$ cat src/rtl/fp_sub_seq.sv
// rtl/fp_sub_seq.sv - multi-cycle IEEE-754 single-precision subtractor (result = op_a - op_b)
//
// Ports:
//   clk        in   1   rising-edge clock
//   rst_n      in   1   synchronous active-low reset
//   start      in   1   one-cycle request, only honoured in IDLE
//   op_a       in  32   minuend (IEEE-754 single)
//   op_b       in  32   subtrahend (IEEE-754 single)
//   result     out 32   registered difference, held until the next operation completes
//   done       out  1   one-cycle pulse while the freshly loaded result is presented
//   busy       out  1   high in every state except IDLE
//   overflow   out  1   sticky per operation, result saturated to infinity
//   underflow  out  1   sticky per operation, result flushed to zero
module fp_sub_seq #(
    parameter int MAX_ALIGN = 25
) (
    input  logic        clk,
    input  logic        rst_n,
    input  logic        start,
    input  logic [31:0] op_a,
    input  logic [31:0] op_b,
    output logic [31:0] result,
    output logic        done,
    output logic        busy,
    output logic        overflow,
    output logic        underflow
);

    localparam logic [2:0] S_IDLE  = 3'd0;
    localparam logic [2:0] S_ALIGN = 3'd1;
    localparam logic [2:0] S_SUB   = 3'd2;
    localparam logic [2:0] S_NORM  = 3'd3;
    localparam logic [2:0] S_DONE  = 3'd4;

    localparam logic [7:0]  MAX_A8  = 8'(MAX_ALIGN);
    localparam logic [31:0] QNAN    = 32'h7FC0_0000;

    // Mantissas carry one guard bit below the LSB: {hidden, frac[22:0], guard}.
    // The guard holds the last bit shifted out during alignment so a
    // subtraction that borrows across it still normalises to the right value;
    // it is dropped (truncated) when the result is packed.
    logic [2:0]  state_q, state_d;
    logic        big_s_q, big_s_d;
    logic [7:0]  big_e_q, big_e_d;
    logic [24:0] big_m_q, big_m_d;
    logic        small_s_q, small_s_d;
    logic [24:0] small_m_q, small_m_d;
    logic [7:0]  cnt_q, cnt_d;
    logic [25:0] sum_q, sum_d;
    logic        nan_q, nan_d;
    logic [31:0] result_q, result_d;
    logic        ovf_q, ovf_d;
    logic        unf_q, unf_d;

    logic [7:0]  ea, eb, diff;
    logic [24:0] ma, mb;
    logic        a_big, is_nan;

    // Operand unpack; exponent 0 is treated as zero (denormals flushed).
    always_comb begin
        ea     = op_a[30:23];
        eb     = op_b[30:23];
        ma     = (ea != 8'd0) ? {1'b1, op_a[22:0], 1'b0} : 25'd0;
        mb     = (eb != 8'd0) ? {1'b1, op_b[22:0], 1'b0} : 25'd0;
        a_big  = (ea > eb) || ((ea == eb) && (ma >= mb));
        diff   = a_big ? (ea - eb) : (eb - ea);
        is_nan = (ea == 8'hFF) || (eb == 8'hFF);
    end

    always_comb begin
        state_d   = state_q;
        big_s_d   = big_s_q;
        big_e_d   = big_e_q;
        big_m_d   = big_m_q;
        small_s_d = small_s_q;
        small_m_d = small_m_q;
        cnt_d     = cnt_q;
        sum_d     = sum_q;
        nan_d     = nan_q;
        result_d  = result_q;
        ovf_d     = ovf_q;
        unf_d     = unf_q;
        case (state_q)
            S_IDLE: begin
                if (start) begin
                    // op_b's sign is inverted here, turning the job into an add.
                    if (a_big) begin
                        big_s_d   = op_a[31];
                        big_e_d   = ea;
                        big_m_d   = ma;
                        small_s_d = ~op_b[31];
                        small_m_d = mb;
                    end else begin
                        big_s_d   = ~op_b[31];
                        big_e_d   = eb;
                        big_m_d   = mb;
                        small_s_d = op_a[31];
                        small_m_d = ma;
                    end
                    // Special operands skip alignment entirely.
                    cnt_d   = is_nan ? 8'd0 : ((diff > MAX_A8) ? MAX_A8 : diff);
                    nan_d   = is_nan;
                    ovf_d   = 1'b0;
                    unf_d   = 1'b0;
                    state_d = S_ALIGN;
                end
            end
            S_ALIGN: begin
                if (cnt_q != 8'd0) begin
                    small_m_d = small_m_q >> 1;
                    cnt_d     = cnt_q - 8'd1;
                end else begin
                    state_d = S_SUB;
                end
            end
            S_SUB: begin
                // big >= small in magnitude, so the difference never goes negative.
                if (big_s_q == small_s_q)
                    sum_d = {1'b0, big_m_q} + {1'b0, small_m_q};
                else
                    sum_d = {1'b0, big_m_q} - {1'b0, small_m_q};
                if (sum_d == 26'd0)
                    big_s_d = 1'b0;
                state_d = S_NORM;
            end
            S_NORM: begin
                if (nan_q) begin
                    result_d = QNAN;
                    state_d  = S_DONE;
                end else if (sum_q[25]) begin
                    // Carry: one right shift lands the hidden bit at bit 24.
                    if (big_e_q == 8'd254) begin
                        result_d = {big_s_q, 8'hFF, 23'd0};
                        ovf_d    = 1'b1;
                    end else begin
                        result_d = {big_s_q, big_e_q + 8'd1, sum_q[24:2]};
                    end
                    state_d = S_DONE;
                end else if (sum_q == 26'd0) begin
                    result_d = 32'd0;
                    state_d  = S_DONE;
                end else if (!sum_q[24]) begin
                    // Another left shift would take the exponent to 0 with the
                    // value still unnormalised: flush instead.
                    if (big_e_q <= 8'd1) begin
                        result_d = 32'd0;
                        unf_d    = 1'b1;
                        state_d  = S_DONE;
                    end else begin
                        sum_d   = sum_q << 1;
                        big_e_d = big_e_q - 8'd1;
                    end
                end else begin
                    result_d = {big_s_q, big_e_q, sum_q[23:1]};
                    state_d  = S_DONE;
                end
            end
            S_DONE: begin
                state_d = S_IDLE;
            end
            default: begin
                state_d = S_IDLE;
            end
        endcase
    end

    always_ff @(posedge clk) begin
        if (!rst_n) begin
            state_q   <= S_IDLE;
            big_s_q   <= 1'b0;
            big_e_q   <= 8'd0;
            big_m_q   <= 25'd0;
            small_s_q <= 1'b0;
            small_m_q <= 25'd0;
            cnt_q     <= 8'd0;
            sum_q     <= 26'd0;
            nan_q     <= 1'b0;
            result_q  <= 32'd0;
            ovf_q     <= 1'b0;
            unf_q     <= 1'b0;
        end else begin
            state_q   <= state_d;
            big_s_q   <= big_s_d;
            big_e_q   <= big_e_d;
            big_m_q   <= big_m_d;
            small_s_q <= small_s_d;
            small_m_q <= small_m_d;
            cnt_q     <= cnt_d;
            sum_q     <= sum_d;
            nan_q     <= nan_d;
            result_q  <= result_d;
            ovf_q     <= ovf_d;
            unf_q     <= unf_d;
        end
    end

    // The result is loaded on the edge into DONE, so it is valid while done is high.
    assign result    = result_q;
    assign done      = (state_q == S_DONE);
    assign busy      = (state_q != S_IDLE);
    assign overflow  = ovf_q;
    assign underflow = unf_q;

endmodule

$ cat config.mk
export PLATFORM = asap7
export DESIGN_NAME = fp_sub_seq
export DESIGN_NICKNAME = d
export VERILOG_FILES = /design/src/rtl/fp_sub_seq.sv
export SDC_FILE = /design/constraint.sdc
export NUM_CORES = 1
export LEC_CHECK = 0
export ABC_AREA = 0
export BUFFER_PORTS_ARGS = -buffer_cell BUFx2_ASAP7_75t_R
export CORE_AREA = 1 1 24.7 27.3
export CORNER = TC
export CTS_CLUSTER_DIAMETER = 40
export CTS_CLUSTER_SIZE = 12
export DETAILED_ROUTE_END_ITERATION = 8
export DIE_AREA = 0 0 25.7 28.3
export HOLD_SLACK_MARGIN = 10.0
export SYNTH_ARGS = -nofsm -noshare
export SYNTH_HDL_FRONTEND = slang
export SYNTH_SLANG_ARGS = --single-unit
$ cat constraint.sdc
# times in ps, capacitances in fF
create_clock -name clk -period 700 [get_ports clk]
set_clock_uncertainty 20 [all_clocks]
set_input_delay 35 -clock clk [delete_from_list [all_inputs] [get_ports clk]]
set_output_delay 35 -clock clk [all_outputs]
set_load 2 [all_outputs]
* Word-level counts from Yosys, hierarchy flattened
Cells that the tools add are included.
** Operators by class
- $lt $le $gt $ge :: 4
- Muxes and demuxes :: 59
- Bitwise logic cells :: 1
- Add/sub/neg operators :: 7
- Reductions and logical operators :: 26
- Equality and inequality tests :: 22
** Operators by type and width (number)
- 25-bit two-way mux :: 9
- 32-bit two-way mux :: 5
- 26-bit two-way mux :: 4
- 8-bit two-way mux :: 12
- 26-bit zero test :: 2
- 26-bit case mux with 2 select lines :: 1
- 25-bit case mux with 2 select lines :: 1
- 8-bit case mux with 2 select lines :: 2
- 31-bit two-way mux :: 1
- 25-bit by 25-bit adder with 26-bit output :: 1
- 25-bit by 25-bit subtractor with 26-bit output :: 1
- 25-bit >= comparator :: 1
- 8-bit == test, second input constant :: 3
- 2-bit != test, second input constant :: 12
- 8-bit nonzero test :: 3
- 3-bit two-way mux :: 7
- 8-bit by 1-bit subtractor with 8-bit output, second input constant :: 2
- 8-bit subtractor :: 2
- 7-bit AND reduction :: 2
- 1-bit two-way mux :: 13
- 3-bit case mux with 4 select lines :: 1
- 3-bit AND reduction :: 3
- 8-bit by 1-bit adder with 8-bit output, second input constant :: 1
- 8-bit == test :: 1
- other kinds (20) :: 29
** Storage, ports and cells
- Input bits :: 67
- Register bits after elaboration :: 132
- Logic and storage cells :: 133
- Output and inout bits :: 36

* Longest topological paths before layout
Gate-level depths: netlist of the first run.
- Depth in word-level cells :: 11
- Gate-level depth with buffers :: 20
- Mapped depth without buffers :: 18

* Worst setup path before layout of the first run
No wires, ideal clock.
- Kind :: flip-flop to flip-flop
- Start point :: register big_s_q
- End point :: register big_s_q
- Arrival time :: 715.0 ps
- Path buffers :: 3
- Period minus slack after synthesis :: 740.7 ps
- Path slack :: -40.7 ps
- Cell stages (with the launch flop) :: 20
- Library setup time :: 5.7 ps
- Cell sequence :: DFFHQNx1 XNOR2x2 BUFx3 BUFx3 BUFx2 AO21x1 XNOR2x2 FAx1 FAx1 AOI221x1 OR4x1 AND4x1 OR3x1 AOI21x1 XNOR2x2 OR5x1 OR5x1 OR5x1 OR5x1 AO21x2
** On the way
- Longest elaborated chain between the ends :: 6
** Ends and longest elaborated chain
- start: declaration :: RTL line 43 : logic big_s_q, big_s_d;
- start signal: assignment :: RTL line 183 : big_s_q <= big_s_d;
- 1-bit == test :: RTL line 118 : if (big_s_q == small_s_q)
- 26-bit two-way mux :: RTL line 118
- 26-bit two-way mux :: RTL line 83 : case (state_q)
- 26-bit zero test :: RTL line 122 : if (sum_d == 26'd0)
- 2-bit != test (no source line)
- 3-bit AND reduction (no source line)
No other way between the ends. The select of a mux whose other input is x is not followed.
A chain may end at the register's enable or synchronous reset.

* Final worst setup path of the first run
Same ends and word-level chain as after synthesis.

==> impl_results.md, run 1 <==
* Worst skew pair latency at 81 ps
* Cell count after synthesis at 1446
* CP Capture Type: flip-flop
* Reg-to-reg setup timing slack at 10 ps
* Pwr dens at roughly 7300 nW/µm²
* H-tree levels at 4
* Clock Pin Slew Worst Setup and Hold Paths at 13 ps
* FMAX at ~1.4 GHz
* Most frequent CP cell: OR5x1
* Row Count at 97
* Post-route ant nets at 0
* Core area at around 620 µm²
* Final WL at approximately 4100 µm
* Leak Pwr at between 150 and 200 nW
* XOR/XNOR Fraction of Synth Area at roughly 8.6%
* Fillers at 2819
* Area Growth Syn to Fin at 12.49%
* Yosys top cell area share at between 20% and 30%
* First-pass GRT wire length at 6315 µm
* Detailed-router iteration count before antenna repair at 4
* Worst Path Class, Setup: reg -> reg
* Total power at 1.398 mW
* Largest area contributor in the netlist: DFFHQNx1
* Pre-CTS setup slack at 20.41 ps
* N_diodes at 0
* Status: complete, no violations
* Simple-gate share of the synthesized area at 24.67%
* Most common cell after layout, fill and taps aside: BUFx2
* R2R Path End: big_s_q
* Post-synthesis adder-cell area fraction at 1.928%
* Vias in the first global route at 12.11k
* Combinational family with the most area after synthesis: compound AO/OA/AOI/OAI gates
* Worst r2r src: big_s_q
* Root buffer cell: BUFx8
* Most frequent cells in the layout: 172 x BUFx2, 144 x INVx1, 131 x DFFHQNx1, 120 x AND2x2, 117 x AO21x1
* Synth warnings at 1
* Starting density of the core at ~28%
* Post-route insts no fill at 1767
* Synth area leaders: DFFHQNx1 22%, AND2x2 6.1%, XNOR2x2 6.0%
* Nets at 1629
* GRT Overall Usage at 6.626%
* Detailed Place HPWL at 3150 µm
* Placed Instances at about 1.7k
* Clock Tree Buf Depth at 2
* CP cell instances: BUFx3 -> XNOR2x2 -> BUFx10 -> OR3x1 -> AND2x2 -> FAx1 -> AOI221x1 -> OR4x1 -> AND4x1 -> OR3x1 -> AOI21x1 -> XNOR2x2 -> OR5x1 -> OR5x1 -> OR5x1 -> OR5x1 -> AO21x2
* Max-slew violation count at 0
* Max-cap violations at 0
* Number of CTS-inserted buffers at 17
* Startpoint Class: flip-flop
* Design area at approximately 190 µm²
* DRT iter0 DRCs at 316
* Reg2reg path depth at 17
* Asr flop ratio synth at 0%
* Flop and latch count out of synthesis at 131
* IO Pins at 103
* Die width at 25.70 µm
* Hold Path Class: in -> reg
* Total clock sinks at around 130
* Max incr delay on CP at 57 ps
* WL per Instance at approximately 2.3 µm
* Synth cell types at 48
* Fraction of layout cells with a size suffix above 1 at 44.31%
* WP data required at 756 ps
* Synthesized area at 171.0 µm²
* Gr ovfl total at 0
* Crit-path max FO at 47
* Syn avg cell area at 0.1182 µm²
* Slew headroom at roughly 21%
* Critical path launch point: big_s_q
* Vias at 13.34k
* Synthesized Nets at 1515
* Fin crit share at 98.59%
* Die height at 28.30 µm
* Post-route setup slack at 9.839 ps
* Compound-Gate Fraction of Synth Area at 33.92%
* CP max-delay cell: DFFHQNx1
* Worst-margin pin slew at 251.3 ps
* Drt drc at 0
* Final number of setup-violating endpoints at 0
* GP Congestion at 0.5543
* Main synth FF type: DFFHQNx1
* Final worst path period need at between 600 and 700 ps
* CP arrival at 747 ps
* IO Port Bufs at 102
* Post-synthesis sequential area ratio at between 20% and 30%
* Via/cell ratio at 7.548
* Pin count of the biggest net entering global routing at 96
* Critical Path Sink: big_s_q
* Maximum vdd drop at between 2 and 2.5 mV
* TritonCTS clock tree: done
* Final Hold Fails at 0
* Die area at between 700 and 800 µm²
* Dpl cell area at 178.3 µm²
-- metrics by stage --
step,util (%),setup TNS (ps),hold slack [ps]
final,31.04,0,14.89
after global routing,31.04,-3.392,13.95
after CTS,30.96,0,10.47
after detailed placement,28.78,0,31.52
after global placement,28.78,0,31.48
after floorplan,-,-1.559,29.43
-- cells in the mapped netlist, types with 4 or more instances --
library cell,number
AND2x2,120
AND3x1,55
AND4x1,32
AND5x1,8
AO21x1,117
AO221x1,29
AO22x1,28
AO31x2,8
AO32x1,15
AOI211x1,8
AOI21x1,22
AOI22x1,5
BUFx2,93
BUFx3,10
BUFx6f,4
DFFHQNx1,131
INVx1,144
MAJx2,22
NAND2x1,71
NOR2x1,76
OA211x2,70
OA21x2,82
OA22x2,22
OAI21x1,42
OAI22x1,26
OR2x2,26
OR3x1,29
OR4x1,17
OR5x1,10
XNOR2x2,64
XOR2x2,27
-- final cells by class --
class | instances | area (µm²) | area share (%)
inverters | 144 | 6.299 | 3.275
flip-flops and latches | 131 | 38.20 | 19.86
clock inverters | 8 | 0.8311 | 0.4322
clock buffers | 24 | 7.582 | 3.943
multi-input cells | 1064 | 118.2 | 61.48
well taps | 194 | 5.657 | 2.942
repair buffers | 202 | 15.51 | 8.067
-- routing by layer --
layer	share of wire (%)	GRT usage (%)	wire length, µm	vias to the layer above
M1	-	-	-	5381
M2	45	16.36	1812	7368
M3	47	12.89	1924	528
M4	5.6	1.334	229	61
M5	2.3	1.659	94	0
M6	0	0	0	0
M7	0	0	0	-
-- sequential cells by signal (all words and copies together), names as in the netlist --
name,flops
cnt_q,8
state_q,3
nan_q,1
underflow,1
result,32
sum_q,26
small_m_q,25
small_s_q,1
big_e_q,8
overflow,1
big_m_q,24
big_s_q,1
-- worst max-delay path, delay by kind of cell, from the launching register on --
family                   cells  cell delay, ps
XOR/XNOR                     2              78
buffers and inverters        2              56
AO/OA/AOI/OAI                3              67
flip-flops                   1              57
AND/OR/NAND/NOR              9             347
adder cells (fa/ha/maj)      1              32
-- worst min path at each step --
stage                        endpoint  depth (start not counted)      from
after floorplan              cnt_q[7]                          1  cnt_q[7]
after global placement       cnt_q[7]                          1  cnt_q[7]
after detailed placement     cnt_q[7]                          1  cnt_q[7]
after CTS                  big_m_q[7]                          5   op_b[6]
after global routing      big_m_q[15]                          5  op_b[14]
final                      big_m_q[9]                          5   op_b[8]
-- power breakdown --
part | leakage, nW | switching, mW | internal (mW)
clock | 13.1 | 0.118 | 0.240
sequential | 29.1 | 0.0525 | 0.289
combinational | 130 | 0.350 | 0.349
total | 172 | 0.520 | 0.878
-- logic make-up (layout without fill, tap and decap cells) --
family,after synthesis,count (layout)
AOI/OAI and AO/OA,491,491
and+or+nand+nor,457,457
buffers and inverters,251,378
DFF,131,131
xor gates and xnor gates,92,92
adders and majority gates,24,24
-- timing repair --
action | 4_1_cts | 5_1_grt
endpoints found under the setup margin | 0 | 1
hold buffers | 70 | 0
setup buffers | 0 | 5
gates resized for setup | 0 | 2
endpoints found under the hold margin | 34 | 0
Power figures use the tool's default switching activity.
==> run 2, diff against run 1 <==
--- a/config.mk
+++ b/config.mk
@@ -9,6 +9,7 @@
 export BUFFER_PORTS_ARGS = -buffer_cell BUFx2_ASAP7_75t_R
 export CORE_AREA = 1 1 24.7 27.3
 export CORNER = TC
+export CTS_BUF_LIST = BUFx4_ASAP7_75t_R
 export CTS_CLUSTER_DIAMETER = 40
 export CTS_CLUSTER_SIZE = 12
 export DETAILED_ROUTE_END_ITERATION = 8
==> impl_results.md, run 2 (synthesized netlist as in run 1, its figures left out) <==
* Status: complete, no violations
* Switching share of power at 41.94% (+4.7 points)
* Gr ovfl total at 0 (unchanged)
* Clock Pin Slew Worst Setup and Hold Paths at 25 ps (+12 ps)
* CP Capture Type: flip-flop
* Crit-path max FO at 47 (unchanged)
* Via/cell ratio at 7.579 (+0.40%)
* First-pass GRT wire length at 6275 µm (-0.63%)
* Drt drc at 0 (unchanged)
* Die area at 727.3 µm² (unchanged)
* Critical path depth at 17 (unchanged)
* Slew headroom at 23.19% (+1.7 points)
* IO Pins at 103 (unchanged)
* Total clock sinks at 131 (unchanged)
* N_diodes at 0 (unchanged)
* Comb pwr share at 58.9% (+8.9 points)
* Reg2reg path depth at 17 (unchanged)
* Final Hold Fails at 0 (unchanged)
* Fraction of layout cells with a size suffix above 1 at 44.77% (+0.46 points)
* Critical path buffers and inverters at 2 (unchanged)
* Worst-margin pin slew at 245.8 ps (-5.550 ps)
* Max reg flops at 32 (unchanged)
* Vias at 13.49k (+1.1%)
* CP arrival at 750 ps (+3 ps)
* Worst Path Class, Setup: reg -> reg
* Row Count at 97 (unchanged)
* Worst skew pair latency at 81 ps (about the same)
* Clock Tree Buf Depth at 2 (unchanged)
* Number of CTS-inserted buffers at 17 (unchanged)
* CP cell instances: BUFx3 -> XNOR2x2 -> BUFx10 -> OR3x1 -> AND2x2 -> FAx1 -> AOI221x1 -> OR4x1 -> AND4x1 -> OR3x1 -> AOI21x1 -> XNOR2x2 -> OR5x1 -> OR5x1 -> OR5x1 -> OR5x1 -> AO21x2
* Cell family with most CP delay: simple AND/OR/NAND/NOR gates
* DR WL M4 at 258 µm (+13%)
* Sequential power share at 28.4% (+4.0 points)
* Total negative slack at 0 ps (unchanged)
* Hold Path Class: in -> reg
* WL per Instance at 2.272 µm (-1.1%)
* FMAX at 1.448 GHz (about the same)
* Max-cap violations at 0 (unchanged)
* Reg-to-reg setup timing slack at 9 ps (about the same)
* Hold_ws at 15.66 ps (+0.7612 ps)
* Vias in the first global route at 12.14k (+0.20%)
* Starting density of the core at 27.60% (unchanged)
* Pin count of the biggest net entering global routing at 96 (unchanged)
* Net Sw Power at 0.4989 mW (-4.1%)
* Most frequent cells in the layout: 185 x BUFx2, 144 x INVx1, 131 x DFFHQNx1, 120 x AND2x2, 117 x AO21x1
* R2R Path End: big_s_q
* Final number of setup-violating endpoints at 0 (unchanged)
* Internal Power at 0.6905 mW (-21%)
* WP data required at 759 ps (+2 ps)
* TritonCTS clock tree: done
* Detailed-router iteration count before antenna repair at 4 (unchanged)
* Final worst path period need at 690.8 ps (+0.6635 ps)
* WL M2 at 1797 µm (-0.83%)
* H-tree levels at 4 (unchanged)
* Root buffer cell: BUFx4
* Die height at 28.30 µm (unchanged)
* Post-route ant nets at 0 (unchanged)
* Core area at 619.4 µm² (unchanged)
* WL M3 at 1916 µm (-0.42%)
* Max-slew violation count at 0 (unchanged)
* Pwr dens at 6330 nW/µm² (-13%)
* Critical path launch point: big_s_q
* Startpoint Class: flip-flop
* Leak Pwr at 164.0 nW (-4.9%)
* DRT iter0 DRCs at 310 (-1.9%)
* Maximum vdd drop at 1.852 mV (-18%)
* Detailed Place HPWL at 3150 µm (unchanged)
* Area Growth Syn to Fin at 9.927%
* Worst r2r src: big_s_q
* Die width at 25.70 µm (unchanged)
* Clock power share at 12.7% (-13 points)
* Critical Path Sink: big_s_q
* GP Congestion at 0.5543 (unchanged)
* IO Port Bufs at 102 (unchanged)
* Nets at 1642 (+0.80%)
* GRT Overall Usage at 6.568% (-0.058 points)
* Final WL at 4045 µm (-0.37%)
* Most frequent CP cell: OR5x1
* CP max-delay cell: DFFHQNx1
* Most common cell after layout, fill and taps aside: BUFx2
* Fin crit share at 98.69% (about the same)
* Max incr delay on CP at 61 ps (+3 ps)
run 2: worst min path at each step:
stage	depth (start not counted)	startpoint	slack [ps]	to
floorplan	1	cnt_q[7]	29	cnt_q[7]
global placement	1	cnt_q[7]	31	cnt_q[7]
detailed placement	1	cnt_q[7]	32	cnt_q[7]
CTS	5	op_b[17]	11	big_m_q[18]
global route	5	op_b[31]	10	big_s_q
finish	5	op_b[18]	16	big_m_q[19]
run 2: metrics by stage:
step           power (mW)  area (µm²)  utilization [%]  worst slack [ps]  instances
2_1_floorplan      0.9745       171.4                -            -1.559       1446
3_3_place_gp        1.029       178.3            28.78             20.93       1660
3_5_place_dp        1.034       178.3            28.78             20.41       1660
4_1_cts             1.189       187.2            30.22             12.62       1772
5_1_grt             1.234       187.9            30.34            -2.858       1780
6_report            1.190       187.9            30.34             9.175       1780
run 2: worst min-delay path, stage by stage:
cell and delay (ps):
BUFx2 15, BUFx2 19, BUFx2 18, AO21x1 22, AO22x1 20
run 2: final cells by class:
class | count | area [µm²]
Fill cell | 2857 | 431.5
Multi-Input combinational cell | 1064 | 118.2
Sequential cell | 131 | 38.20
Timing Repair Buffer | 215 | 16.46
Inverter | 144 | 6.299
Tap cell | 194 | 5.657
Clock buffer | 17 | 1.735
Clock inverter | 15 | 1.356
run 2: timing repair:
item                                    CTS  global route
hold buffers                             80             3
endpoints found under the setup margin    0             1
gates resized for setup                   0             2
hold endpoints to repair                 35             3
setup buffers                             0             5
run 2: per-layer routing:
metal	vias up	share of wire (%)	track usage, %
M7	-	0	0
M6	0	0	0
M5	0	1.8	1.338
M4	54	6.4	1.539
M3	553	47	12.78
M2	7476	44	16.28
M1	5407	-	-
run 2: power by group through the flow:
stage	combinational [mW]	sequential, mW	clock (mW)
2_1_floorplan	0.648	0.327	0
3_3_place_gp	0.682	0.347	0
3_5_place_dp	0.687	0.348	0
4_1_cts	0.699	0.337	0.153
5_1_grt	0.732	0.341	0.160
6_report	0.701	0.338	0.151
==> run 3, diff against run 2 <==
--- a/config.mk
+++ b/config.mk
@@ -15,6 +15,7 @@
 export DETAILED_ROUTE_END_ITERATION = 8
 export DIE_AREA = 0 0 25.7 28.3
 export HOLD_SLACK_MARGIN = 10.0
+export PLACE_DENSITY_LB_ADDON = 0.08
 export SYNTH_ARGS = -nofsm -noshare
 export SYNTH_HDL_FRONTEND = slang
 export SYNTH_SLANG_ARGS = --single-unit
==> impl_results.md, run 3 (synthesized netlist as in run 1, its figures left out) <==
* Status: complete, no violations
* Fin crit share at 94.10% (-4.6 points)
* GRT Overall Usage at 7.522% (+0.95 points)
* Total clock sinks at 131 (unchanged)
* IO Port Bufs at 102 (unchanged)
* Critical path buffers and inverters at 1 (-1)
* Row Count at 97 (unchanged)
* Crit-path max FO at 3 (-94%)
* Fillers at 3057 (+7.0%)
* Startpoint Class: flip-flop
* Worst-margin pin slew at 204.4 ps (-41.36 ps)
* N_diodes at 0 (unchanged)
* Vias at 13.38k (-0.79%)
* Dpl cell area at 178.8 µm² (+0.26%)
* Maximum vdd drop at 1.313 mV (-29%)
* Fraction of layout cells with a size suffix above 1 at 44.70% (-0.070 points)
* Post-route insts no fill at 1778 (-0.11%)
* Design area at 187.5 µm² (-0.25%)
* Footprint of the multi-input gates at 118.2 µm² (unchanged)
* Clock Tree Buf Depth at 2 (unchanged)
* Hold Path Class: in -> reg
* Most common cell after layout, fill and taps aside: BUFx2
* Setup repair after global routing missed its margin: false
* Area Growth Syn to Fin at 9.654%
* Post-CTS Resized at 0 (unchanged)
* Number of CTS-inserted buffers at 17 (unchanged)
* Via/cell ratio at 7.527 (-0.68%)
* Detailed-router iteration count before antenna repair at 4 (unchanged)
* Final worst path period need at 658.7 ps (-32.13 ps)
* CP arrival at 717 ps (-32 ps)
* Die width at 25.70 µm (unchanged)
* Gr ovfl total at 0 (unchanged)
* Root buffer cell: BUFx4
* Pre-CTS setup slack at 38.76 ps (+18.35 ps)
* Post-route ant nets at 0 (unchanged)
* Placed Instances at 1666 (+0.36%)
* CP max-delay cell: DFFHQNx1
* CP Capture Type: flip-flop
* Max reg flops at 32 (unchanged)
* DR WL M4 at 172 µm (-33%)
* Nets at 1641 (-0.061%)
* Drt drc at 0 (unchanged)
* Final number of setup-violating endpoints at 0 (unchanged)
* GP Congestion at 0.5442 (-1.8%)
* WP data required at 759 ps (about the same)
* TritonCTS clock tree: done
* FMAX at 1.518 GHz (+4.9%)
* Clock Pin Slew Worst Setup and Hold Paths at 24 ps (about the same)
* First-pass GRT wire length at 6971 µm (+11%)
* Core area at 619.4 µm² (unchanged)
* Worst Path Class, Setup: reg -> reg
* Cell family with most CP delay: simple AND/OR/NAND/NOR gates
* Slew headroom at 36.11% (+13 points)
* Max-cap violations at 0 (unchanged)
* Max incr delay on CP at 67 ps (+6 ps)
* Final Hold Fails at 0 (unchanged)
* H-tree levels at 4 (unchanged)
* Die height at 28.30 µm (unchanged)
* Finished Core Util at 30.26% (-0.075 points)
* Die area at 727.3 µm² (unchanged)
* WL M2 at 2117 µm (+18%)
* Most frequent cells in the layout: 183 x BUFx2, 144 x INVx1, 131 x DFFHQNx1, 120 x AND2x2, 117 x AO21x1
* Pwr dens at 6337 nW/µm² (+0.11%)
* IO Pins at 103 (unchanged)
* CP cell instances: XOR2x2 -> AND2x2 -> XNOR2x2 -> OR2x2 -> FAx1 -> BUFx3 -> FAx1 -> AOI221x1 -> OR4x1 -> AND4x1 -> OR3x1 -> AOI21x1 -> XNOR2x2 -> OR5x1 -> OR5x1 -> OR5x1 -> OR5x1 -> AO21x2
* Leak Pwr at 163.0 nW (-0.61%)
* DRT iter0 DRCs at 279 (-10%)
* Total negative slack at 0 ps (unchanged)
* Max-slew violation count at 0 (unchanged)
* Final WL at 4550 µm (+12%)
* Most frequent CP cell: OR5x1
* Vias in the first global route at 12.24k (+0.87%)
* Starting density of the core at 27.60% (unchanged)
* WL M3 at 2192 µm (+14%)
* Post-route setup slack at 41.31 ps (+32.13 ps)
* Detailed Place HPWL at 3530 µm (+12%)
* Register Area at 38.20 µm² (unchanged)
* WL per Instance at 2.559 µm (+13%)
* Pin count of the biggest net entering global routing at 77 (-20%)
* Worst skew pair latency at 79 ps (-2 ps)
[run 3: layout make-up]
class	count	share of cell area, %
repair buffers	214	8.688
clock inverters	12	0.4589
inverters	144	3.360
multi-input cells	1064	63.06
well taps	194	3.018
clock buffers	19	1.034
flip-flops and latches	131	20.38
[run 3: timing repair]
item | in CTS | in global routing
hold buffers | 81 | 0
endpoints found under the hold margin | 53 | 0
setup buffers | 0 | 0
[run 3: final timing paths]
check | slack, ps | to | startpoint | cells after the start
worst max-delay path | 41 | big_s_q | big_s_q | 18
worst min-delay path | 17 | big_m_q[22] | op_a[21] | 6
worst max register to register | 41 | big_s_q | big_s_q | 18
worst min register to register | 33 | cnt_q[7] | cnt_q[7] | 1
[run 3: stage by stage]
| step | hold slack [ps] | total power, mW |
|---|---|---|
| final | 17.17 | 1.188 |
| after global routing | 10.52 | 1.244 |
| after CTS | 10.21 | 1.200 |
| after detailed placement | 31.91 | 1.051 |
| after global placement | 31.20 | 1.050 |
| after floorplan | 29.43 | 0.9745 |
[run 3: worst register-to-register path, stage by stage, from the launching register on]
cell and delay [ps]:
DFFHQNx1 67, XOR2x2 43, AND2x2 21, XNOR2x2 24
OR2x2 22, FAx1 23, BUFx3 30, FAx1 34
AOI221x1 22, OR4x1 46, AND4x1 22, OR3x1 38
AOI21x1 20, XNOR2x2 39, OR5x1 46, OR5x1 39
OR5x1 38, OR5x1 38, AO21x2 25
[run 3: report_power, final]
part,internal (mW),switching (mW),total [mW],leakage [nW]
clock,0.0543,0.0877,0.142,3.16
combinational,0.350,0.360,0.710,131
sequential,0.285,0.0503,0.336,29.1
[run 3: routing by layer]
metal | up-vias | part of all wire [%] | GRT usage [%]
M1 | 5404 | - | -
M2 | 7513 | 47 | 18.63
M3 | 409 | 48 | 15.04
M4 | 57 | 3.8 | 1.350
M5 | 0 | 1.5 | 1.438
M6 | 0 | 0 | 0
M7 | - | 0 | 0
